<file path="config.mk">
export PLATFORM = ihp-sg13g2
export DESIGN_NAME = alu_exec_unit_flat
export DESIGN_NICKNAME = d
export VERILOG_FILES = /design/src/rtl/alu_pkg.sv /design/src/rtl/alu_exec_unit_if.sv /design/src/rtl/alu_shift_iter.sv /design/src/rtl/alu_exec_unit.sv /design/src/flat_wrapper.sv
export SDC_FILE = /design/constraint.sdc
export NUM_CORES = 1
export LEC_CHECK = 0
export BUFFER_PORTS_ARGS = -buffer_cell sg13g2_buf_2
export CAP_MARGIN = 0
export CORE_MARGIN = 22
export CORE_UTILIZATION = 50
export CTS_BUF_LIST = sg13g2_buf_8 sg13g2_buf_16
export DETAILED_ROUTE_END_ITERATION = 8
export PLACE_DENSITY_LB_ADDON = 0.2
export REMOVE_ABC_BUFFERS = 1
export SLEW_MARGIN = 20
export SYNTH_ARGS = -nofsm -noshare
export SYNTH_HDL_FRONTEND = slang
export SYNTH_SLANG_ARGS = --single-unit
</file>
<file path="constraint.sdc">
create_clock -name clk -period 3.7 [get_ports clk]
set_clock_uncertainty 0.05 [all_clocks]
set_input_delay 0.37 -clock clk [delete_from_list [all_inputs] [get_ports clk]]
set_output_delay 0.37 -clock clk [all_outputs]
set_load 0.01 [all_outputs]
</file>
<file path="src/rtl/alu_pkg.sv">
// Shared definitions for the execute-stage ALU: op codes (also used by the
// ALU control decoder), FSM state encoding and a small op-class helper.
package alu_pkg;

    typedef logic [3:0] alu_op_t;

    localparam alu_op_t ALU_ADD  = 4'b0000;
    localparam alu_op_t ALU_SUB  = 4'b0001;
    localparam alu_op_t ALU_AND  = 4'b0011;
    localparam alu_op_t ALU_OR   = 4'b0100;
    localparam alu_op_t ALU_XOR  = 4'b0101;
    localparam alu_op_t ALU_SLT  = 4'b0110;
    localparam alu_op_t ALU_SLL  = 4'b1000;
    localparam alu_op_t ALU_SLTU = 4'b1001;
    localparam alu_op_t ALU_SRL  = 4'b1010;
    localparam alu_op_t ALU_SRA  = 4'b1011;

    localparam logic [1:0] ST_IDLE  = 2'd0;
    localparam logic [1:0] ST_SHIFT = 2'd1;
    localparam logic [1:0] ST_DONE  = 2'd2;

    function automatic logic is_shift_op(input alu_op_t op);
        return (op == ALU_SLL) || (op == ALU_SRL) || (op == ALU_SRA);
    endfunction

endpackage

</file>
<file path="src/rtl/alu_exec_unit_if.sv">
// Request/response bundle between the issue logic and the execute-stage ALU.
// master = requester/consumer side, slave = the ALU itself.
interface alu_exec_unit_if #(
    parameter int XLEN = 32
) ();

    logic            in_valid;
    logic            in_ready;
    logic [3:0]      alu_control;
    logic [XLEN-1:0] op_a;
    logic [XLEN-1:0] op_b;
    logic            out_valid;
    logic            out_ready;
    logic [XLEN-1:0] result;
    logic            zero;
    logic            busy;

    modport master (
        output in_valid, alu_control, op_a, op_b, out_ready,
        input  in_ready, out_valid, result, zero, busy
    );

    modport slave (
        input  in_valid, alu_control, op_a, op_b, out_ready,
        output in_ready, out_valid, result, zero, busy
    );

endinterface

</file>
<file path="src/rtl/alu_shift_iter.sv">
// Iterative one-bit-per-cycle shifter. A start pulse loads the operand,
// amount and shift kind; each following cycle shifts by one. done is high
// in the cycle whose shift is the last, and value then holds the final word.
module alu_shift_iter
    import alu_pkg::*;
#(
    parameter int XLEN = 32,
    localparam int SHW = $clog2(XLEN)
) (
    input  logic            clk,
    input  logic            rst,
    input  logic            start,
    input  alu_op_t         kind_in,
    input  logic [XLEN-1:0] data,
    input  logic [SHW-1:0]  amount,
    output logic            done,
    output logic [XLEN-1:0] value
);

    logic [XLEN-1:0] acc;
    logic [SHW-1:0]  cnt;
    alu_op_t         kind;
    logic [XLEN-1:0] shifted;

    // One-bit step of the latched shift kind; SRA replicates the sign bit.
    always_comb begin
        shifted = acc;
        case (kind)
            ALU_SLL: shifted = {acc[XLEN-2:0], 1'b0};
            ALU_SRL: shifted = {1'b0, acc[XLEN-1:1]};
            default: shifted = {acc[XLEN-1], acc[XLEN-1:1]};
        endcase
    end

    // Load on start, then shift and count down until the counter empties.
    always_ff @(posedge clk or posedge rst) begin
        if (rst) begin
            acc  <= '0;
            cnt  <= '0;
            kind <= ALU_SLL;
        end else if (start) begin
            acc  <= data;
            cnt  <= amount;
            kind <= kind_in;
        end else if (cnt != '0) begin
            acc <= shifted;
            cnt <= cnt - SHW'(1);
        end
    end

    assign done  = (cnt == SHW'(1));
    assign value = shifted;

endmodule

</file>
<file path="src/rtl/alu_exec_unit.sv">
// Execute-stage ALU with valid/ready on both sides. Simple ops finish in one
// registered cycle; shifts iterate one bit per cycle unless ALU_FAST_SHIFT_EN
// is defined, in which case a barrel shifter makes every op single-cycle.
module alu_exec_unit
    import alu_pkg::*;
#(
    parameter int XLEN = 32
) (
    input logic            clk,
    input logic            rst,
    alu_exec_unit_if.slave bus
);

    localparam int SHW = $clog2(XLEN);

    logic [1:0]      state;
    logic [XLEN-1:0] result_q;
    logic            zero_q;
    logic            accept;
    logic            shift_req;
    logic            shift_done;
    logic [XLEN-1:0] shift_value;
    logic [SHW-1:0]  shamt;
    logic [XLEN-1:0] alu_out;

    assign shamt  = bus.op_b[SHW-1:0];
    assign accept = bus.in_valid && bus.in_ready;

    // Accept from IDLE, or from DONE in the same cycle the result is taken.
    assign bus.in_ready  = (state == ST_IDLE) || ((state == ST_DONE) && bus.out_ready);
    assign bus.out_valid = (state == ST_DONE);
    assign bus.result    = result_q;
    assign bus.zero      = zero_q;

    // Single-cycle result for everything except multi-cycle iterative shifts.
    always_comb begin
        alu_out = '0;
        case (bus.alu_control)
            ALU_ADD:  alu_out = bus.op_a + bus.op_b;
            ALU_SUB:  alu_out = bus.op_a - bus.op_b;
            ALU_AND:  alu_out = bus.op_a & bus.op_b;
            ALU_OR:   alu_out = bus.op_a | bus.op_b;
            ALU_XOR:  alu_out = bus.op_a ^ bus.op_b;
            ALU_SLT:  alu_out = {{(XLEN-1){1'b0}}, ($signed(bus.op_a) < $signed(bus.op_b))};
            ALU_SLTU: alu_out = {{(XLEN-1){1'b0}}, (bus.op_a < bus.op_b)};
`ifdef ALU_FAST_SHIFT_EN
            ALU_SLL:  alu_out = bus.op_a << shamt;
            ALU_SRL:  alu_out = bus.op_a >> shamt;
            ALU_SRA:  alu_out = $signed(bus.op_a) >>> shamt;
`else
            ALU_SLL,
            ALU_SRL,
            ALU_SRA:  alu_out = bus.op_a;
`endif
            default:  alu_out = '0;
        endcase
    end

`ifdef ALU_FAST_SHIFT_EN
    assign shift_req   = 1'b0;
    assign shift_done  = 1'b0;
    assign shift_value = '0;
    assign bus.busy    = 1'b0;
`else
    assign shift_req = accept && is_shift_op(bus.alu_control) && (shamt != '0);
    assign bus.busy  = (state == ST_SHIFT);

    alu_shift_iter #(
        .XLEN (XLEN)
    ) u_shift (
        .clk     (clk),
        .rst     (rst),
        .start   (shift_req),
        .kind_in (bus.alu_control),
        .data    (bus.op_a),
        .amount  (shamt),
        .done    (shift_done),
        .value   (shift_value)
    );
`endif

    // Control FSM: registers the result and holds it until the consumer takes it.
    always_ff @(posedge clk or posedge rst) begin
        if (rst) begin
            state    <= ST_IDLE;
            result_q <= '0;
            zero_q   <= 1'b0;
        end else begin
            case (state)
                ST_IDLE, ST_DONE: begin
                    if (accept) begin
                        if (shift_req) begin
                            state <= ST_SHIFT;
                        end else begin
                            result_q <= alu_out;
                            zero_q   <= (alu_out == '0);
                            state    <= ST_DONE;
                        end
                    end else if ((state == ST_DONE) && bus.out_ready) begin
                        state <= ST_IDLE;
                    end
                end
                ST_SHIFT: begin
                    if (shift_done) begin
                        result_q <= shift_value;
                        zero_q   <= (shift_value == '0);
                        state    <= ST_DONE;
                    end
                end
                default: state <= ST_IDLE;
            endcase
        end
    end

endmodule

</file>
<file path="src/flat_wrapper.sv">
// flat-port wrapper written by rule: the top's interface ports become plain ports
module alu_exec_unit_flat import alu_pkg::*;
#(
    parameter int XLEN = 32
)
  (clk, rst, bus_in_valid, bus_alu_control, bus_op_a, bus_op_b, bus_out_ready, bus_in_ready, bus_out_valid, bus_result, bus_zero, bus_busy);
  alu_exec_unit_if #(.XLEN(XLEN)) bus_i ();
  input logic clk;
  input logic rst;
  input wire logic [$bits(bus_i.in_valid)-1:0] bus_in_valid;
  input wire logic [$bits(bus_i.alu_control)-1:0] bus_alu_control;
  input wire logic [$bits(bus_i.op_a)-1:0] bus_op_a;
  input wire logic [$bits(bus_i.op_b)-1:0] bus_op_b;
  input wire logic [$bits(bus_i.out_ready)-1:0] bus_out_ready;
  output wire logic [$bits(bus_i.in_ready)-1:0] bus_in_ready;
  output wire logic [$bits(bus_i.out_valid)-1:0] bus_out_valid;
  output wire logic [$bits(bus_i.result)-1:0] bus_result;
  output wire logic [$bits(bus_i.zero)-1:0] bus_zero;
  output wire logic [$bits(bus_i.busy)-1:0] bus_busy;
  assign bus_i.in_valid = bus_in_valid;
  assign bus_i.alu_control = bus_alu_control;
  assign bus_i.op_a = bus_op_a;
  assign bus_i.op_b = bus_op_b;
  assign bus_i.out_ready = bus_out_ready;
  assign bus_in_ready = bus_i.in_ready;
  assign bus_out_valid = bus_i.out_valid;
  assign bus_result = bus_i.result;
  assign bus_zero = bus_i.zero;
  assign bus_busy = bus_i.busy;
  alu_exec_unit #(.XLEN(XLEN)) u_core (.clk(clk), .rst(rst), .bus(bus_i));
endmodule
</file>
<file path="ihp-sg13g2_excerpts/config.mk">
# Excerpt of ihp-sg13g2/config.mk
# The design's config.mk overrides what is set with ?=.
export DONT_USE_CELLS += \
sg13g2_lgcp_1 \
sg13g2_sighold \
sg13g2_slgcp_1 \
sg13g2_dfrbp_2
export IO_PLACER_V ?= Metal2
export IO_PLACER_H ?= Metal3
export MIN_ROUTING_LAYER    ?= Metal2
export MAX_ROUTING_LAYER    ?= Metal5
</file>
<file path="ihp-sg13g2_excerpts/tech.lef">
# Excerpt of ihp-sg13g2/lef/sg13g2_tech.lef
LAYER Metal2
  TYPE ROUTING ;
  DIRECTION VERTICAL ;
  PITCH 0.48 ;
  WIDTH 0.20 ;
END Metal2
LAYER Metal3
  TYPE ROUTING ;
  DIRECTION HORIZONTAL ;
  PITCH 0.42 ;
  WIDTH 0.20 ;
END Metal3
LAYER Metal4
  TYPE ROUTING ;
  DIRECTION VERTICAL ;
  PITCH 0.48 ;
  WIDTH 0.20 ;
END Metal4
LAYER Metal5
  TYPE ROUTING ;
  DIRECTION HORIZONTAL ;
  PITCH 0.42 ;
  WIDTH 0.20 ;
END Metal5
# Excerpt of ihp-sg13g2/lef/sg13g2_stdcell.lef
SITE CoreSite
  CLASS CORE ;
  SIZE 0.48 BY 3.78 ;
END CoreSite
</file>
<file path="ihp-sg13g2_excerpts/setRC.tcl">
# Excerpt of ihp-sg13g2/setRC.tcl
# Resistance in kohm and capacitance in pF, per um of wire. Final timing uses extracted values instead.
set_layer_rc -layer Metal2 -resistance 2.53519E-03 -capacitance 1.69121E-04
set_layer_rc -layer Metal3 -resistance 1.54329E-03 -capacitance 1.82832E-04
set_layer_rc -layer Metal4 -resistance 6.31424E-04 -capacitance 1.66454E-04
set_layer_rc -layer Metal5 -resistance 6.84051E-04 -capacitance 8.57431E-05
set_wire_rc -signal -resistance 2.07259E-03 -capacitance 1.73072E-04
set_wire_rc -clock -resistance 2.48603E-03 -capacitance 1.44812E-04
</file>
<file path="ihp-sg13g2_excerpts/cells.lib">
/* Parts of the Liberty data used for synthesis and timing (excerpt, values as in the source).
   Cells: for some kinds of gate, the type with the most total area after synthesis of the first
   run. Some cells of the worst setup path after layout of the first run are included. Some of that
   path's arcs have their delay table, with only the index points near the path's slews and loads.
   Where several tables fit an arc's edges, the slowest sets its delay; tables that set no delay on
   this path are left out. The other tables are samples, cut to their first index points. Everything
   else is left out. */
/* ihp-sg13g2/lib/sg13g2_stdcell_typ_1p20V_25C.lib */
library (sg13g2_stdcell_typ_1p20V_25C) {
  delay_model : table_lookup;
  capacitive_load_unit (1,pf);
  leakage_power_unit : "1pW";
  time_unit : "1ns";
  voltage_unit : "1V";
  input_threshold_pct_fall : 50;
  input_threshold_pct_rise : 50;
  nom_temperature : 25;
  nom_voltage : 1.2;
  output_threshold_pct_fall : 50;
  output_threshold_pct_rise : 50;
  slew_lower_threshold_pct_fall : 20;
  slew_lower_threshold_pct_rise : 20;
  slew_upper_threshold_pct_fall : 80;
  slew_upper_threshold_pct_rise : 80;
  operating_conditions (sg13g2_stdcell_typ_1p20V_25C) {
    process : 1;
    temperature : 25;
    voltage : 1.2;
  }
  lu_table_template (TIMING_DELAY_7x7ds1) {
    variable_1 : input_net_transition;
    variable_2 : total_output_net_capacitance;
  }
  power_lut_template (passive_POWER_7x1ds1) {
    variable_1 : input_transition_time;
  }
  cell (sg13g2_a21oi_1) {
    area : 9.072;
    cell_leakage_power : 114.477;
    pin (Y) {
      direction : "output";
      function : "!((A1*A2)+B1)";
    }
    pin (A1) {
      direction : "input";
      capacitance : 0.00301392;
    }
    pin (A2) {
      direction : "input";
      capacitance : 0.00304949;
    }
    pin (B1) {
      direction : "input";
      capacitance : 0.00287829;
    }
  }
  cell (sg13g2_a221oi_1) {
    area : 14.5152;
    pin (Y) {
      direction : "output";
      function : "!((A1*A2)+(B1*B2)+C1)";
      timing () {
        related_pin : "A2";
        timing_sense : negative_unate;
        timing_type : combinational;
        when : "(A1 * !B1 * !B2 * !C1)";
        cell_fall (TIMING_DELAY_7x7ds1) {
          index_1 ("0.174, 0.3294, 0.6408");
          index_2 ("0.001, 0.0234, 0.039");
          values ( \
            "0.112074, 0.226075, 0.293782", \
            "0.147756, 0.282244, 0.356759", \
            "0.198737, 0.371859, 0.460826" \
          );
        }
      }
    }
    pin (A1) {
      direction : "input";
      capacitance : 0.00296655;
    }
    pin (A2) {
      direction : "input";
      capacitance : 0.00300247;
    }
    pin (B1) {
      direction : "input";
      capacitance : 0.00292453;
    }
    pin (B2) {
      direction : "input";
      capacitance : 0.00302059;
    }
    pin (C1) {
      direction : "input";
      capacitance : 0.0028559;
    }
  }
  cell (sg13g2_buf_2) {
    area : 9.072;
    pin (X) {
      direction : "output";
      function : "A";
      timing () {
        related_pin : "A";
        timing_sense : positive_unate;
        timing_type : combinational;
        cell_rise (TIMING_DELAY_7x7ds1) {
          index_1 ("0.0186, 0.0966");
          index_2 ("0.001, 0.0468, 0.078");
          values ( \
            "0.0560683, 0.126202, 0.169967", \
            "0.0935084, 0.164723, 0.20844" \
          );
        }
      }
    }
    pin (A) {
      direction : "input";
      capacitance : 0.00261926;
    }
  }
  cell (sg13g2_dfrbpq_1) {
    area : 48.9888;
    cell_leakage_power : 510.516;
    pin (Q) {
      direction : "output";
      function : "IQ";
    }
    pin (CLK) {
      direction : "input";
      capacitance : 0.00276968;
      internal_power () {
        rise_power (passive_POWER_7x1ds1) {
          index_1 ("0.0186, 0.0966, 0.174");
          values ( \
            "0.0110468, 0.0106605, 0.0106869" \
          );
        }
      }
    }
    pin (D) {
      direction : "input";
      capacitance : 0.00141962;
    }
    pin (RESET_B) {
      direction : "input";
      capacitance : 0.00508666;
    }
    ff (IQ,IQN) {
      clear : "RESET_B'";
      clocked_on : "CLK";
      next_state : "D";
    }
  }
  cell (sg13g2_mux2_1) {
    area : 18.144;
    cell_leakage_power : 246.339;
    pin (X) {
      direction : "output";
      function : "(!S*A0)+(S*A1)";
    }
    pin (A0) {
      direction : "input";
      capacitance : 0.00278055;
    }
    pin (A1) {
      direction : "input";
      capacitance : 0.00288461;
    }
    pin (S) {
      direction : "input";
      capacitance : 0.00505031;
    }
  }
  cell (sg13g2_nand4_1) {
    area : 10.8864;
    pin (Y) {
      direction : "output";
      function : "!(A*B*C*D)";
      timing () {
        related_pin : "C";
        timing_sense : negative_unate;
        timing_type : combinational;
        cell_fall (TIMING_DELAY_7x7ds1) {
          index_1 ("0.174, 0.3294");
          index_2 ("0.001, 0.0234");
          values ( \
            "0.122763, 0.31317", \
            "0.149237, 0.359991" \
          );
        }
      }
    }
    pin (A) {
      direction : "input";
      capacitance : 0.00287103;
    }
    pin (B) {
      direction : "input";
      capacitance : 0.00301034;
    }
    pin (C) {
      direction : "input";
      capacitance : 0.00302907;
    }
    pin (D) {
      direction : "input";
      capacitance : 0.00299934;
    }
  }
  cell (sg13g2_o21ai_1) {
    area : 9.072;
    cell_leakage_power : 126.64;
    pin (Y) {
      direction : "output";
      function : "!((A1+A2)*B1)";
      timing () {
        related_pin : "B1";
        timing_sense : negative_unate;
        timing_type : combinational;
        when : "(!A1 * A2)";
        cell_fall (TIMING_DELAY_7x7ds1) {
          index_1 ("0.0966, 0.174");
          index_2 ("0.001, 0.0234");
          values ( \
            "0.0513187, 0.164905", \
            "0.0623565, 0.198658" \
          );
        }
      }
    }
    pin (A1) {
      direction : "input";
      capacitance : 0.00337155;
    }
    pin (A2) {
      direction : "input";
      capacitance : 0.0033406;
    }
    pin (B1) {
      direction : "input";
      capacitance : 0.00320963;
    }
  }
  cell (sg13g2_xnor2_1) {
    area : 14.5152;
    pin (Y) {
      direction : "output";
      function : "!(A^B)";
      timing () {
        related_pin : "B";
        timing_sense : positive_unate;
        timing_type : combinational;
        when : "A";
        cell_fall (TIMING_DELAY_7x7ds1) {
          index_1 ("0.0186, 0.0966, 0.174, 0.3294");
          index_2 ("0.001, 0.0234");
          values ( \
            "0.0719399, 0.16319", \
            "0.103958, 0.197621", \
            "0.124748, 0.219568", \
            "0.154555, 0.252014" \
          );
        }
      }
    }
    pin (A) {
      direction : "input";
      capacitance : 0.00562179;
    }
    pin (B) {
      direction : "input";
      capacitance : 0.00508831;
    }
  }
}
</file>
After elaboration in Yosys (flattened, before gate mapping)
Index checks and enable logic that the tools add are counted.

word-level totals
  register bits after elaboration = 76
  latch bits = 0
  memory bits (writable) = 0
  bits in read-only memories = 0
  input bits = 72
  output and inout bits = 36
  logic and storage cells = 70
  memories = 0

cells by class
  add/subtract/negate cells = 3
  multiply operators = 0
  div/mod/pow operators = 0
  $lt $le $gt $ge = 2
  equality and inequality tests = 18
  shift-type cells = 0
  multiplexer cells = 19
  bitwise operators = 3
  reduce and logical (&&, ||, !) cells = 19

operators with widths
  operator                                               count
  one-hot mux 32 bit (8 select lines)                    1
  2-to-1 mux 32 bit                                      5
  one-hot mux 32 bit (2 select lines)                    2
  zero test 32 bit                                       2
  less-than comparator 32 bit                            2
  adder 32 bit                                           1
  AND 32 bit                                             1
  OR 32 bit                                              1
  subtractor 32 bit                                      1
  bitwise XOR 32 bit                                     1
  equality test 4 bit, second input constant             6
  equality test 4 x 3 -> 1 bit, second input constant    3
  2-to-1 mux 5 bit                                       2
  nonzero test 5 bit                                     2
  2-to-1 mux 2 bit                                       4
  equality test 5 x 1 -> 1 bit, second input constant    1
  subtractor 5 x 1 -> 5 bit, second input constant       1
  equality test 4 x 1 -> 1 bit, second input constant    1
  equality test 4 x 2 -> 1 bit, second input constant    1
  logical AND 1 bit                                      4
  zero test 4 bit                                        1
  inequality test 2 x 1 -> 1 bit, second input constant  2
  one-hot mux 2 bit (2 select lines)                     1
  AND reduction 4 bit                                    1
  12 further kinds                                       17

Depth between registers and ports, before layout
Gate-level depths: netlist of the first run.

  word-level depth = 9
  gate-level depth with buffers = 20
  mapped depth without buffers = 14

By module
From an unflattened synthesis of the first run, not the netlist that was laid out.

unflattened totals
  cell total of the unflattened synthesis = 1466
  area total of the unflattened synthesis = 17101.0 um^2

modules (own cells, without submodules)
  module          instances  cells each  area each (um^2)
  alu_exec_unit   1          1216        12810.0
  alu_shift_iter  1          250         4290.9

Worst setup path before layout of the first run
No wires, ideal clock.

  kind = input to register
  start = in bus_op_a[2]
  end = reg u_core.zero_q, in the netlist u_core.bus.zero
  setup time = 129 ps
  arrival = 2555 ps
  required time = 3521 ps
  setup slack = 966 ps
  cell stages on the path = 20
  path buffers = 6
  path through = buf_8 > or2_1 > buf_4 > nand4_1 > nand4_1 > buf_2 > and4_1 > buf_2 > or3_1 > buf_4 > a221oi_1 > nor3_2 > a21o_1 > buf_2 > xnor2_1 > a221oi_1 > and4_1 > nand4_1 > or4_1 > o21ai_1

on the way
  cells in the longest elaborated chain, start to end = 6
  elaborated cells between the ends (all ways) = 12

ends and longest elaborated chain
  element                                    line                  source
  from (decl)                                flat_wrapper.sv:12    input wire logic [$bits(bus_i.op_a)-1:0] bus_op_a;
  subtractor 32 bit (tied with other cells)  alu_exec_unit.sv:40   ALU_SUB: alu_out = bus.op_a - bus.op_b;
  one-hot mux 32 bit (8 select lines) (*)    alu_exec_unit.sv:38   case (bus.alu_control)
  zero test 32 bit (*)                       alu_exec_unit.sv:96   zero_q <= (alu_out == '0);
  2-to-1 mux 1 bit (*)                       alu_exec_unit.sv:92   if (shift_req) begin
  2-to-1 mux 1 bit (*)                       alu_exec_unit.sv:91   if (accept) begin
  one-hot mux 1 bit (2 select lines) (*)     alu_exec_unit.sv:89   case (state)
  to (signal assigned)                       alu_exec_unit.sv:96
  to (signal assigned)                       alu_exec_unit.sv:106  zero_q <= (shift_value == '0);
  to (decl)                                  alu_exec_unit.sv:18   logic zero_q;

Every way passes the cells marked *; elsewhere a longest branch is shown, timed or not. The select of a mux whose other input is x is not followed.
A chain may end at the register's enable or synchronous reset.

Worst setup path in the final report of the first run
  start = in bus_op_b[2]
  end = reg u_core.zero_q, in the netlist u_core.bus.zero

on the way
  cells in the longest elaborated chain, start to end = 6
  elaborated cells between the ends (all ways) = 16

ends and longest elaborated chain
  element                                    line                 source
  from (decl)                                flat_wrapper.sv:13   input wire logic [$bits(bus_i.op_b)-1:0] bus_op_b;
  subtractor 32 bit (tied with other cells)  alu_exec_unit.sv:40
  one-hot mux 32 bit (8 select lines)        alu_exec_unit.sv:38
  zero test 32 bit                           alu_exec_unit.sv:96
  2-to-1 mux 1 bit                           alu_exec_unit.sv:92
  2-to-1 mux 1 bit                           alu_exec_unit.sv:91
  one-hot mux 1 bit (2 select lines)         alu_exec_unit.sv:89

Several ways; a longest one is shown, not always the timed one. The select of a mux whose other input is x is not followed.

Cells and area after synthesis of the first run, for the excerpt's cell types
cells by type
  cell              count  area (um^2)
  dfrbpq_1          76     3723.1
  o21ai_1           194    1760.0
  a21oi_1           165    1496.9
  mux2_1            67     1215.6
  a221oi_1          54     783.8
  xnor2_1           36     522.5
  buf_2             30     272.2
  nand4_1           13     141.5
  other types (28)  819    7237.7
  total             1454   17153.4

Slew, load and delay along the final worst setup path of the first run
With extracted wires. A load is pins plus wire; the timer also models wire resistance, so a delay can differ from the table's value at that load.

start of the path
  kind = input to register
  arrival at the input port = 0.3700 ns

arcs
  cell      timing arc  edges         input wire delay (ns)  slew at the input (ns)  fanout  load capacitance (pF)  cell delay (ns)  output arrival (ns)
  buf_2     A to X      rise to rise  0.0000                 0.0001                  6       0.0259                 0.0849           0.4550
  buf_1     A to X      rise to rise  0.0005                 0.0616                  7       0.0284                 0.1477           0.6032
  nand2b_1  A_N to Y    rise to rise  0.0002                 0.1217                  5       0.0204                 0.1495           0.7529
  nor2_1    B to Y      rise to fall  0.0002                 0.0982                  2       0.0075                 0.0658           0.8189
  a221oi_1  B2 to Y     fall to rise  0.0000                 0.0547                  4       0.0211                 0.3004           1.1194
  a221oi_1  A2 to Y     rise to fall  0.0004                 0.3184                  4       0.0245                 0.2830           1.4028
  or3_1     B to X      fall to fall  0.0007                 0.2086                  1       0.0150                 0.2324           1.6360
  o21ai_1   A1 to Y     fall to rise  0.0004                 0.0727                  7       0.0357                 0.3301           1.9665
  a22oi_1   B2 to Y     rise to fall  0.0012                 0.3726                  1       0.0061                 0.1374           2.1051
  xnor2_1   B to Y      fall to fall  0.0000                 0.1229                  1       0.0039                 0.1233           2.2284
  a221oi_1  A2 to Y     fall to rise  0.0000                 0.0540                  1       0.0052                 0.1695           2.3980
  o21ai_1   B1 to Y     rise to fall  0.0000                 0.1347                  2       0.0207                 0.1663           2.5643
  nor4_1    A to Y      fall to rise  0.0005                 0.1638                  1       0.0110                 0.2755           2.8404
  nand4_1   C to Y      rise to fall  0.0002                 0.2398                  1       0.0032                 0.1535           2.9941
  or4_1     D to X      fall to fall  0.0000                 0.0987                  1       0.0054                 0.1843           3.1784
  o21ai_1   A1 to Y     fall to rise  0.0000                 0.0489                  1       0.0031                 0.0930           3.2716

end of the path
  arrival = 3.2716 ns
  required time = 3.8165 ns
  setup slack = 0.5450 ns

==> results.txt, run 1 <==
----------------------------------------------------
[Global route]
  First-pass GRT wire length ... 70300 um
  Vias in the first global route ... around 11000
  Pin count of the biggest net entering global routing ... 17
  Initial antenna violation count ... 0
  Grt ovf ... 0
  All-layer global routing usage ... 0.115

[Final layout]
  Core Util, Final ... 0.558
  Number of inserted filler cells in the final layout ... 2025
  Area growth from synthesis to final layout ... 9.02%
  Final Cell Area ... approximately 0.019 mm2
  Share of cells above drive strength 1 ... 0.0856
  Commonest cells after routing, fill and taps aside ... o21ai_1 (194), a21oi_1 (165), nor2_1 (151)
  Antenna diode instance count ... 0
  Final standard cell count with taps included and fillers excluded ... roughly 1600
  Most common library cell in the layout ignoring fill and taps ... o21ai_1
  Net count, final ... 1658

[Setup path]
  Data arrival time of the critical path ... 3.27 ns
  Crit path kind ... input pin to flip-flop
  Required @ worst endpoint ... 3.82 ns
  Worst setup startpoint ... bus_op_b[2]
  Reg-to-reg critical path endpoint ... u_core.bus.zero
  Kind of start point of the critical path ... input pin
  Maximum cell stage delay along the critical path ... about 0.33 ns
  Cell-by-cell trace of the critical path ... buf_2, buf_1, nand2b_1, nor2_1, a221oi_1, a221oi_1, or3_1, o21ai_1, a22oi_1, xnor2_1, a221oi_1, o21ai_1, nor4_1, nand4_1, or4_1, o21ai_1
  Depth of the worst register-to-register path ... 10
  Crit path capture ... u_core.bus.zero
  Setup slack of the worst register-to-register path ... 1.44 ns
  Maximum fanout along the worst path ... 7
  Sort of element at the end of the critical path ... flip-flop
  Startpoint of the worst register-to-register path ... u_core.u_shift.kind[0]
  Standard cell with the maximum stage delay on the critical path ... o21ai_1

[Place]
  Placed inst area ... roughly 0.018 mm2
  Port Buffer Count ... 107
  Global placer's final weighted congestion ... around 0.54
  Total placed cells including tap cells ... between 1500 and 2000
  Total half-perimeter wirelength after legalization and detailed placement ... between 30000 and 40000 um
  Post-Place Setup Slack ... ~0.32 ns

[Detailed routing]
  Violation count after the first detailed-routing iteration ... about 770
  Number of nets with antenna violations after routing ... 0
  Remaining DRCs ... 0
  Iteration count of the initial detailed-routing pass ... 4
  Vias after detailed routing ... between 10000 and 15000
  Per-cell via count in the routed design ... between 6 and 7
  Wire length per cell after detailed routing ... slightly below 30 um
  Routed wire length ... 46500 um

[Clock tree]
  Deepest clock path buffer count ... 2
  Root buffer cell ... buf_8
  Post-cts hold buffer count ... 0
  Post-CTS Repair Setup Buffers ... 0
  H-tree depth ... 4
  Resized Gates After CTS ... 0
  Number of buffers inserted during clock tree synthesis ... 17
  Latest clock arrival within the worst-skew pair ... about 0.30 ns
  TritonCTS clock tree ... done
  Clock sink count ... between 70 and 80
  Clock-pin slew on the worst setup and hold paths ... 0.03 ns

[Timing]
  Final setup vio count ... 0
  Relative slew margins ... 0.777
  RSZ-0062 raised after global routing ... no
  Post-route fraction of the period consumed by the critical path ... 0.853
  Min Tclk post-route ... ~3.2 ns
  Setup total negative slack ... 0 ns
  Final hold violation count ... 0
  Pins over their fanout limit ... 1
  Maximum frequency from static timing analysis ... about 320 MHz
  Worst slew pin tran ... approximately 0.56 ns
  Pins Over Slew Limit ... 0
  Crit path setup slack, layout ... 0.545 ns
  Post-Route Hold Slack ... around 0.22 ns

[Yosys]
  Summed instance area of the synthesized netlist ... 0.0172 mm2
  Synthesized area per cell ... about 12 um2
  Register bit count reported by yosys ... 76
  Primary flip-flop cell chosen by synthesis mapping ... dfrbpq_1
  Post-synthesis sequential area ratio ... 0.217
  Number of library cell types mapped by synthesis ... 36
  Number of instances in the synthesized netlist ... 1454
  Count of warnings emitted by yosys ... 1

[Job]
  Max Cap Viol ... 0

[Floorplanning]
  Number of tap cells inserted ... 0
  Die outline width ... approximately 230 um
  Chip Height ... between 200 and 250 um
  Total number of placement rows ... 48
  Placeable core region ... approximately 0.034 mm2
  Die Footprint ... around 0.053 mm2
  Initial standard-cell utilization of the core ... 0.512
  Boundary Pins ... approximately 110

[Min path]
  Hold WC Path Type ... flip-flop to flip-flop

[Outcome]
  Violated checks ... max-fanout violations
  Outcome ... finished with violations

[Pwr]
  Power Total ... about 4.5 mW
  Peak supply drop ... 6.96 mV
  Power density over the cells ... ~240 mW/mm2
  Leakage power figure ... between 1000 and 1500 nW

----------------------------------------------------
==> area by class of cell <==
| class | count | area [um2] | share of cell area |
|---|---|---|---|
| sequential | 76 | 3720 | 0.199 |
| timing repair buffer | 262 | 2100 | 0.113 |
| multi-input combinational | 1178 | 11800 | 0.632 |
| clock inverter | 4 | 21.8 | 0.00116 |
| clock buffer | 17 | 749 | 0.0401 |
| inverter | 51 | 278 | 0.0148 |
==> power by group <==
group / total [mW] / internal (mW) / switching, mW
clock: 0.934 / 0.649 / 0.283
combinational: 1.72 / 0.783 / 0.938
sequential: 1.80 / 1.64 / 0.163
total: 4.45 / 3.07 / 1.38
==> cell families after synthesis <==
| family | Yosys count | synth area share |
|---|---|---|
| DFF | 76 | 0.217 |
| AOI/OAI and AO/OA | 486 | 0.285 |
| muxes | 67 | 0.0709 |
| buffers and inverters | 200 | 0.0936 |
| and+or+nand+nor | 575 | 0.291 |
| xor gates and xnor gates | 50 | 0.0423 |
==> flip-flops by register name, summed over array words and instances (netlist names) <==
signal	flops
u_core.bus.zero	1
u_core.u_shift.kind	4
u_core.bus.result	32
u_core.state	2
u_core.u_shift.cnt	5
u_core.u_shift.acc	32
==> Yosys cell counts, types with 5 or more instances <==
cell	instances	area [um2]
xnor2_1	36	523
nor4_1	22	240
or2_1	36	327
nand3_1	29	263
and4_1	5	72.6
or3_1	13	165
xor2_1	14	203
nand4_1	13	142
buf_4	10	145
buf_2	30	272
inv_1	51	278
and2_1	23	209
nor3_1	32	290
or4_1	7	102
nand3b_1	11	140
a22oi_1	47	510
nor2_1	151	1100
mux2_1	67	1220
nand2_1	123	893
a221oi_1	54	784
nand2b_1	61	553
a21oi_1	165	1500
nor2b_1	35	318
buf_1	103	748
buf_8	5	118
and3_1	9	114
a21o_1	24	305
o21ai_1	194	1760
dfrbpq_1	76	3720
==> critical path, delay by kind of cell <==
family	cells	cell delay (ns)
AO/OA/AOI/OAI	7	1.48
buffers and inverters	2	0.23
XOR/XNOR	1	0.12
AND/OR/NAND/NOR	6	1.06
==> worst min path at each step <==
stage / from / end / slack [ns] / depth (start not counted)
3_3_place_gp: u_core.u_shift.kind[3] / u_core.u_shift.kind[3] / 0.22 / 1
6_report: u_core.u_shift.kind[3] / u_core.u_shift.kind[3] / 0.22 / 1
3_5_place_dp: u_core.u_shift.kind[3] / u_core.u_shift.kind[3] / 0.22 / 1
5_1_grt: bus_op_a[28] / u_core.u_shift.acc[28] / 0.23 / 3
2_1_floorplan: u_core.u_shift.kind[3] / u_core.u_shift.kind[3] / 0.20 / 1
4_1_cts: u_core.u_shift.kind[3] / u_core.u_shift.kind[3] / 0.22 / 1
==> routing by layer <==
metal,wire (um),part of all wire,track usage,up-vias
Metal1,-,-,-,5440
Metal2,21800,0.47,0.269,5072
Metal3,22100,0.48,0.196,423
Metal4,2440,0.052,0.00255,13
Metal5,96,0.0021,0,-
No activity file was read; power rests on OpenSTA's default activity.
==> run 2: changes to the inputs <==
--- a/config.mk
+++ b/config.mk
@@ -5,6 +5,7 @@
 export SDC_FILE = /design/constraint.sdc
 export NUM_CORES = 1
 export LEC_CHECK = 0
+export ABC_CLOCK_PERIOD_IN_PS = 3450
 export BUFFER_PORTS_ARGS = -buffer_cell sg13g2_buf_2
 export CAP_MARGIN = 0
 export CORE_MARGIN = 22
==> constraint.sdc (replaced) <==
create_clock -name clk -period 3.45 [get_ports clk]
set_clock_uncertainty 0.05 [all_clocks]
set_input_delay 0.345 -clock clk [delete_from_list [all_inputs] [get_ports clk]]
set_output_delay 0.345 -clock clk [all_outputs]
set_load 0.01 [all_outputs]
==> results.txt, run 2 (synthesis gave the netlist of run 1 again) <==
----------------------------------------------------
[Setup path]
  Crit path max-delay family ... compound AO/OA/AOI/OAI gates
  Standard cell with the maximum stage delay on the critical path ... o21ai_1
  Reg-to-reg critical path endpoint ... u_core.bus.zero
  Data arrival time of the critical path ... around 3.3 ns
  Cell-by-cell trace of the critical path ... buf_2, nand2b_1, nor2_1, a221oi_1, a221oi_1, or3_1, o21ai_1, a22oi_1, xnor2_1, a221oi_1, o21ai_1, nor4_1, nand4_1, or4_1, o21ai_1
  Maximum cell stage delay along the critical path ... roughly 0.35 ns
  Depth of the worst register-to-register path ... 10
  Worst setup startpoint ... bus_op_b[2]
  Setup slack of the worst register-to-register path ... between 1 and 1.5 ns
  Worst path bufs/invs ... 1
  Sort of element at the end of the critical path ... flip-flop
  Required @ worst endpoint ... 3.56 ns
  Maximum fanout along the worst path ... 7
  Kind of start point of the critical path ... input pin
  Crit path kind ... input pin to flip-flop
  Startpoint of the worst register-to-register path ... u_core.u_shift.kind[0]

[Outcome]
  Violated checks ... max-fanout violations
  Outcome ... finished with violations

[Pwr]
  Clock network fraction of total power ... 0.210
  Reported net switching power ... ~1.5 mW
  Combinational cell fraction of total power ... 0.387
  Power density over the cells ... 255 mW/mm2
  Cell Int Power ... approximately 3.3 mW
  Leakage power figure ... between 1000 and 1500 nW
  Peak supply drop ... ~4.7 mV
  Switch share ... 0.312
  Sequential power share ... 0.403

[Place]
  Total half-perimeter wirelength after legalization and detailed placement ... about 39000 um
  Global placer's final weighted congestion ... approximately 0.54
  Total placed cells including tap cells ... between 1500 and 2000
  Port Buffer Count ... between 100 and 150

[Min path]
  Hold path startpoint ... u_core.u_shift.kind[2]
  Hold Path Sink ... u_core.u_shift.kind[2]
  Number of instances on the worst hold path ... 1
  Hold WC Path Type ... flip-flop to flip-flop

[Timing]
  Final setup vio count ... 0
  Setup total negative slack ... 0 ns
  Post-route fraction of the period consumed by the critical path ... 0.912
  Pins over their fanout limit ... 1
  Maximum frequency from static timing analysis ... roughly 320 MHz
  Final hold violation count ... 0
  Post-Route Hold Slack ... ~0.22 ns
  Relative slew margins ... 0.760
  RSZ-0062 raised after global routing ... no
  Worst slew pin tran ... 0.603 ns
  Min Tclk post-route ... about 3.1 ns
  Pins Over Slew Limit ... 0

[Final layout]
  Most common library cell in the layout ignoring fill and taps ... o21ai_1
  Final standard cell count with taps included and fillers excluded ... roughly 1600
  Sequential cell area ... 0.00372 mm2
  Net count, final ... roughly 1700
  Area growth from synthesis to final layout ... 9.25%
  Number of inserted filler cells in the final layout ... 2013
  Commonest cells after routing, fill and taps aside ... o21ai_1 (194), a21oi_1 (165), buf_1 (156)
  Share of cells above drive strength 1 ... 0.0847
  Antenna diode instance count ... 0
  Area of the multi-input gates ... ~0.012 mm2

[Detailed routing]
  Violation count after the first detailed-routing iteration ... between 700 and 800
  Iteration count of the initial detailed-routing pass ... 5
  Per-cell via count in the routed design ... 6.97
  Vias after detailed routing ... between 10000 and 15000
  Remaining DRCs ... 0
  Routed wire length ... 47200 um
  Number of nets with antenna violations after routing ... 0
  Wire length per cell after detailed routing ... roughly 30 um

[Clock tree]
  H-tree depth ... 4
  Deepest clock path buffer count ... 2
  TritonCTS clock tree ... done
  Clock-pin slew on the worst setup and hold paths ... around 0.03 ns
  Post-cts hold buffer count ... 0
  Number of buffers inserted during clock tree synthesis ... 17
  Root buffer cell ... buf_8
  Clock sink count ... 76
  Resized Gates After CTS ... 0
  Latest clock arrival within the worst-skew pair ... 0.30 ns
  Post-CTS Repair Setup Buffers ... 0

[Global route]
  Pin count of the biggest net entering global routing ... 17
  Initial antenna violation count ... 0
  Grt ovf ... 0
  First-pass GRT wire length ... between 70000 and 80000 um
  All-layer global routing usage ... 0.117
  Vias in the first global route ... approximately 11000

[Floorplanning]
  Placeable core region ... ~0.034 mm2
  Chip Height ... between 200 and 250 um
  Die Footprint ... between 0.05 and 0.06 mm2
  Initial standard-cell utilization of the core ... 0.512
  Number of tap cells inserted ... 0
  Total number of placement rows ... 48
  Die outline width ... between 200 and 250 um
  Boundary Pins ... 108

[Job]
  Max Cap Viol ... 0

----------------------------------------------------
-- run 2: cell types whose count changed in the layout (fill, tap and decap cells not counted), sizes merged --
cell / previous run / this run
buf: 279 / 284
-- run 2: worst max-delay path by stage --
| stage | end | cells past startpoint |
|---|---|---|
| floorplan | u_core.u_shift.cnt[0] | 6 |
| finish | u_core.bus.zero | 15 |
| global placement | u_core.bus.zero | 15 |
| CTS | u_core.bus.zero | 15 |
| global route | u_core.bus.zero | 15 |
| detailed placement | u_core.bus.zero | 15 |
-- run 2: routing by layer --
layer   wire length [um]  track usage  part of all wire
Metal2             21900        0.277              0.47
Metal3             22400        0.196              0.48
Metal4              2780      0.00331             0.059
Metal5                 0            0                 0
-- run 2: stage by stage --
step	total power, mW	area (um2)	setup WS, ns	util
2_1_floorplan	3.15	15800	0.285	-
3_3_place_gp	3.73	18000	0.212	0.536
3_5_place_dp	3.75	18000	0.119	0.536
4_1_cts	4.76	18700	0.423	0.559
5_1_grt	5.01	18700	0.187	0.559
6_report	4.78	18700	0.302	0.559
-- run 2: power groups by stage --
stage	Combinational [mW]	Clock [mW]	Sequential, mW
final	1.85	1.00	1.93
after floorplan	1.23	0	1.92
after detailed placement	1.82	0	1.93
after CTS	1.83	1.01	1.93
after global routing	2.01	1.04	1.96
after global placement	1.80	0	1.93
-- run 2: final cells by class --
type	count	area share
clock buffer	17	0.0400
clock inverter	4	0.00116
inverter	51	0.0148
multi-input combinational	1178	0.631
sequential	76	0.199
timing repair buffer	267	0.114
==> run 3: changes to the inputs <==
--- a/config.mk
+++ b/config.mk
@@ -6,10 +6,10 @@
 export NUM_CORES = 1
 export LEC_CHECK = 0
 export ABC_CLOCK_PERIOD_IN_PS = 3450
-export BUFFER_PORTS_ARGS = -buffer_cell sg13g2_buf_2
+export BUFFER_PORTS_ARGS = -buffer_cell sg13g2_buf_1
 export CAP_MARGIN = 0
 export CORE_MARGIN = 22
-export CORE_UTILIZATION = 50
+export CORE_UTILIZATION = 25
 export CTS_BUF_LIST = sg13g2_buf_8 sg13g2_buf_16
 export DETAILED_ROUTE_END_ITERATION = 8
 export PLACE_DENSITY_LB_ADDON = 0.2
==> results.txt, run 3 (synthesis gave the netlist of run 1 again) <==
----------------------------------------------------
[Min path]
  Hold path startpoint ... u_core.u_shift.kind[3]
  Hold Path Sink ... u_core.u_shift.kind[3]
  Number of instances on the worst hold path ... 1
  Hold WC Path Type ... flip-flop to flip-flop

[Place]
  Total placed cells including tap cells ... between 1500 and 2000
  Total half-perimeter wirelength after legalization and detailed placement ... 46200 um
  Global placer's final weighted congestion ... about 0.50
  Port Buffer Count ... between 100 and 150
  Placed inst area ... between 0.015 and 0.02 mm2
  Post-Place Setup Slack ... 0.0194 ns

[Setup path]
  Startpoint of the worst register-to-register path ... u_core.u_shift.kind[0]
  Setup slack of the worst register-to-register path ... around 1.1 ns
  Kind of start point of the critical path ... input pin
  Crit path max-delay family ... compound AO/OA/AOI/OAI gates
  Worst path bufs/invs ... 1
  Maximum fanout along the worst path ... 6
  Depth of the worst register-to-register path ... 9
  Top cell by count, worst path ... a221oi_1
  Maximum cell stage delay along the critical path ... ~0.44 ns
  Sort of element at the end of the critical path ... flip-flop
  Reg-to-reg critical path endpoint ... u_core.bus.zero
  Crit path kind ... input pin to flip-flop
  Data arrival time of the critical path ... roughly 3.3 ns
  Standard cell with the maximum stage delay on the critical path ... a221oi_1
  Required @ worst endpoint ... ~3.6 ns
  Cell-by-cell trace of the critical path ... buf_1, nand2b_1, a221oi_1, a221oi_1, a221oi_1, a221oi_1, nand2_1, xor2_1, a221oi_1, and4_1, nand4_1, nor4_1, nand4_1, or4_1, o21ai_1

[Timing]
  RSZ-0062 raised after global routing ... no
  Pins Over Slew Limit ... 0
  Min Tclk post-route ... approximately 3.2 ns
  Crit path setup slack, layout ... ~0.26 ns
  Final hold violation count ... 0
  Post-Route Hold Slack ... approximately 0.22 ns
  Final setup vio count ... 0
  Setup total negative slack ... 0 ns
  Pins over their fanout limit ... 1
  Maximum frequency from static timing analysis ... between 300 and 400 MHz
  Relative slew margins ... 0.730
  Worst slew pin tran ... between 0.6 and 0.7 ns
  Post-route fraction of the period consumed by the critical path ... 0.926

[Final layout]
  Area of the multi-input gates ... 0.0118 mm2
  Final standard cell count with taps included and fillers excluded ... 1610
  Net count, final ... approximately 1700
  Final Cell Area ... between 0.015 and 0.02 mm2
  Commonest cells after routing, fill and taps aside ... buf_1 (274), o21ai_1 (194), a21oi_1 (165)
  Antenna diode instance count ... 0
  Sequential cell area ... roughly 0.0037 mm2
  Share of cells above drive strength 1 ... 0.0211
  Most common library cell in the layout ignoring fill and taps ... buf_1
  Number of inserted filler cells in the final layout ... just under 5000
  Area growth from synthesis to final layout ... 8.87%
  Core Util, Final ... 0.274

[Clock tree]
  Resized Gates After CTS ... 0
  Deepest clock path buffer count ... 2
  H-tree depth ... 4
  Latest clock arrival within the worst-skew pair ... about 0.3 ns
  Number of buffers inserted during clock tree synthesis ... 17
  Clock-pin slew on the worst setup and hold paths ... approximately 0.03 ns
  TritonCTS clock tree ... done
  Root buffer cell ... buf_8
  Clock sink count ... between 70 and 80
  Post-cts hold buffer count ... 0

[Detailed routing]
  Wire length per cell after detailed routing ... around 34 um
  Wire length the detailed router placed on Metal2 ... ~26000 um
  Iteration count of the initial detailed-routing pass ... 5
  Per-cell via count in the routed design ... approximately 6.8
  Remaining DRCs ... 0
  Metal3 wire len ... ~27000 um
  Routed wire length ... ~55000 um
  Violation count after the first detailed-routing iteration ... around 650
  Metal4 wire len ... 2010 um
  Number of nets with antenna violations after routing ... 0
  Vias after detailed routing ... between 10000 and 15000

[Global route]
  All-layer global routing usage ... 0.0760
  Grt ovf ... 0
  Vias in the first global route ... between 10000 and 15000
  Initial antenna violation count ... 0
  Pin count of the biggest net entering global routing ... 17
  First-pass GRT wire length ... just over 80000 um

[Pwr]
  Sequential power share ... 0.403
  Power density over the cells ... about 260 mW/mm2
  Reported net switching power ... 1.53 mW
  Cell Int Power ... between 3 and 4 mW
  Combinational cell fraction of total power ... 0.383
  Power Total ... 4.79 mW
  Peak supply drop ... around 3.8 mV
  Clock network fraction of total power ... 0.215
  Switch share ... 0.319
  Leakage power figure ... approximately 3100 nW

[Outcome]
  Outcome ... finished with violations
  Violated checks ... max-fanout violations

[Floorplanning]
  Placeable core region ... roughly 0.07 mm2
  Total number of placement rows ... 69
  Chip Height ... roughly 310 um
  Initial standard-cell utilization of the core ... 0.251
  Boundary Pins ... roughly 110
  Die outline width ... 306 um
  Die Footprint ... 0.0936 mm2
  Number of tap cells inserted ... 0

[Job]
  Max Cap Viol ... 0

----------------------------------------------------
-- run 3: changes by cell type in the layout (fill, tap and decap cells not counted) --
cell and delta:
buf_1 +118, buf_4 -1, buf_2 -100
-- run 3: metal layers --
metal / part of all wire / GRT usage
Metal4: 0.036 / 0.00114
Metal3: 0.48 / 0.131
Metal2: 0.48 / 0.176
Metal5: 0 / 0
-- run 3: worst max path at each step --
stage | slack (ns) | depth (start not counted) | end | start
global placement | 0.02 | 17 | u_core.bus.zero | bus_op_a[6]
global route | 0.001 | 15 | u_core.bus.zero | bus_op_a[2]
CTS | 0.32 | 15 | u_core.bus.zero | bus_op_a[2]
finish | 0.26 | 15 | u_core.bus.zero | bus_op_a[2]
detailed placement | 0.02 | 15 | u_core.bus.zero | bus_op_a[2]
floorplan | 0.29 | 6 | u_core.u_shift.cnt[0] | bus_alu_control[3]
-- run 3: repair_timing --
| action | 4_1_cts | 5_1_grt |
|---|---|---|
| setup buffers | 0 | 1 |
| endpoints found under the hold margin | 0 | 0 |
| endpoints found under the setup margin | 0 | 1 |
-- run 3: layout make-up --
class | instances | share of cell area
clock buffer | 17 | 0.0401
sequential | 76 | 0.199
inverter | 51 | 0.0149
multi-input combinational | 1178 | 0.633
timing repair buffer | 284 | 0.111
clock inverter | 4 | 0.00117
-- run 3: power groups by stage --
| stage | Combinational [mW] | Sequential, mW | Clock (mW) |
|---|---|---|---|
| 6_report | 1.83 | 1.93 | 1.03 |
| 5_1_grt | 2.03 | 1.97 | 1.08 |
| 4_1_cts | 1.84 | 1.93 | 1.04 |
| 3_5_place_dp | 1.82 | 1.94 | 0 |
| 3_3_place_gp | 1.83 | 1.94 | 0 |
| 2_1_floorplan | 1.23 | 1.92 | 0 |
-- run 3: worst register-to-register path, stage delays in order (launching register included) --
cell and delay [ns]:
dfrbpq_1 0.18, nor3_1 0.20, nor2b_1 0.46, buf_1 0.33, mux2_1 0.27, nor4_1 0.28, nand4_1 0.17, o21ai_1 0.12
o21ai_1 0.09, o21ai_1 0.06
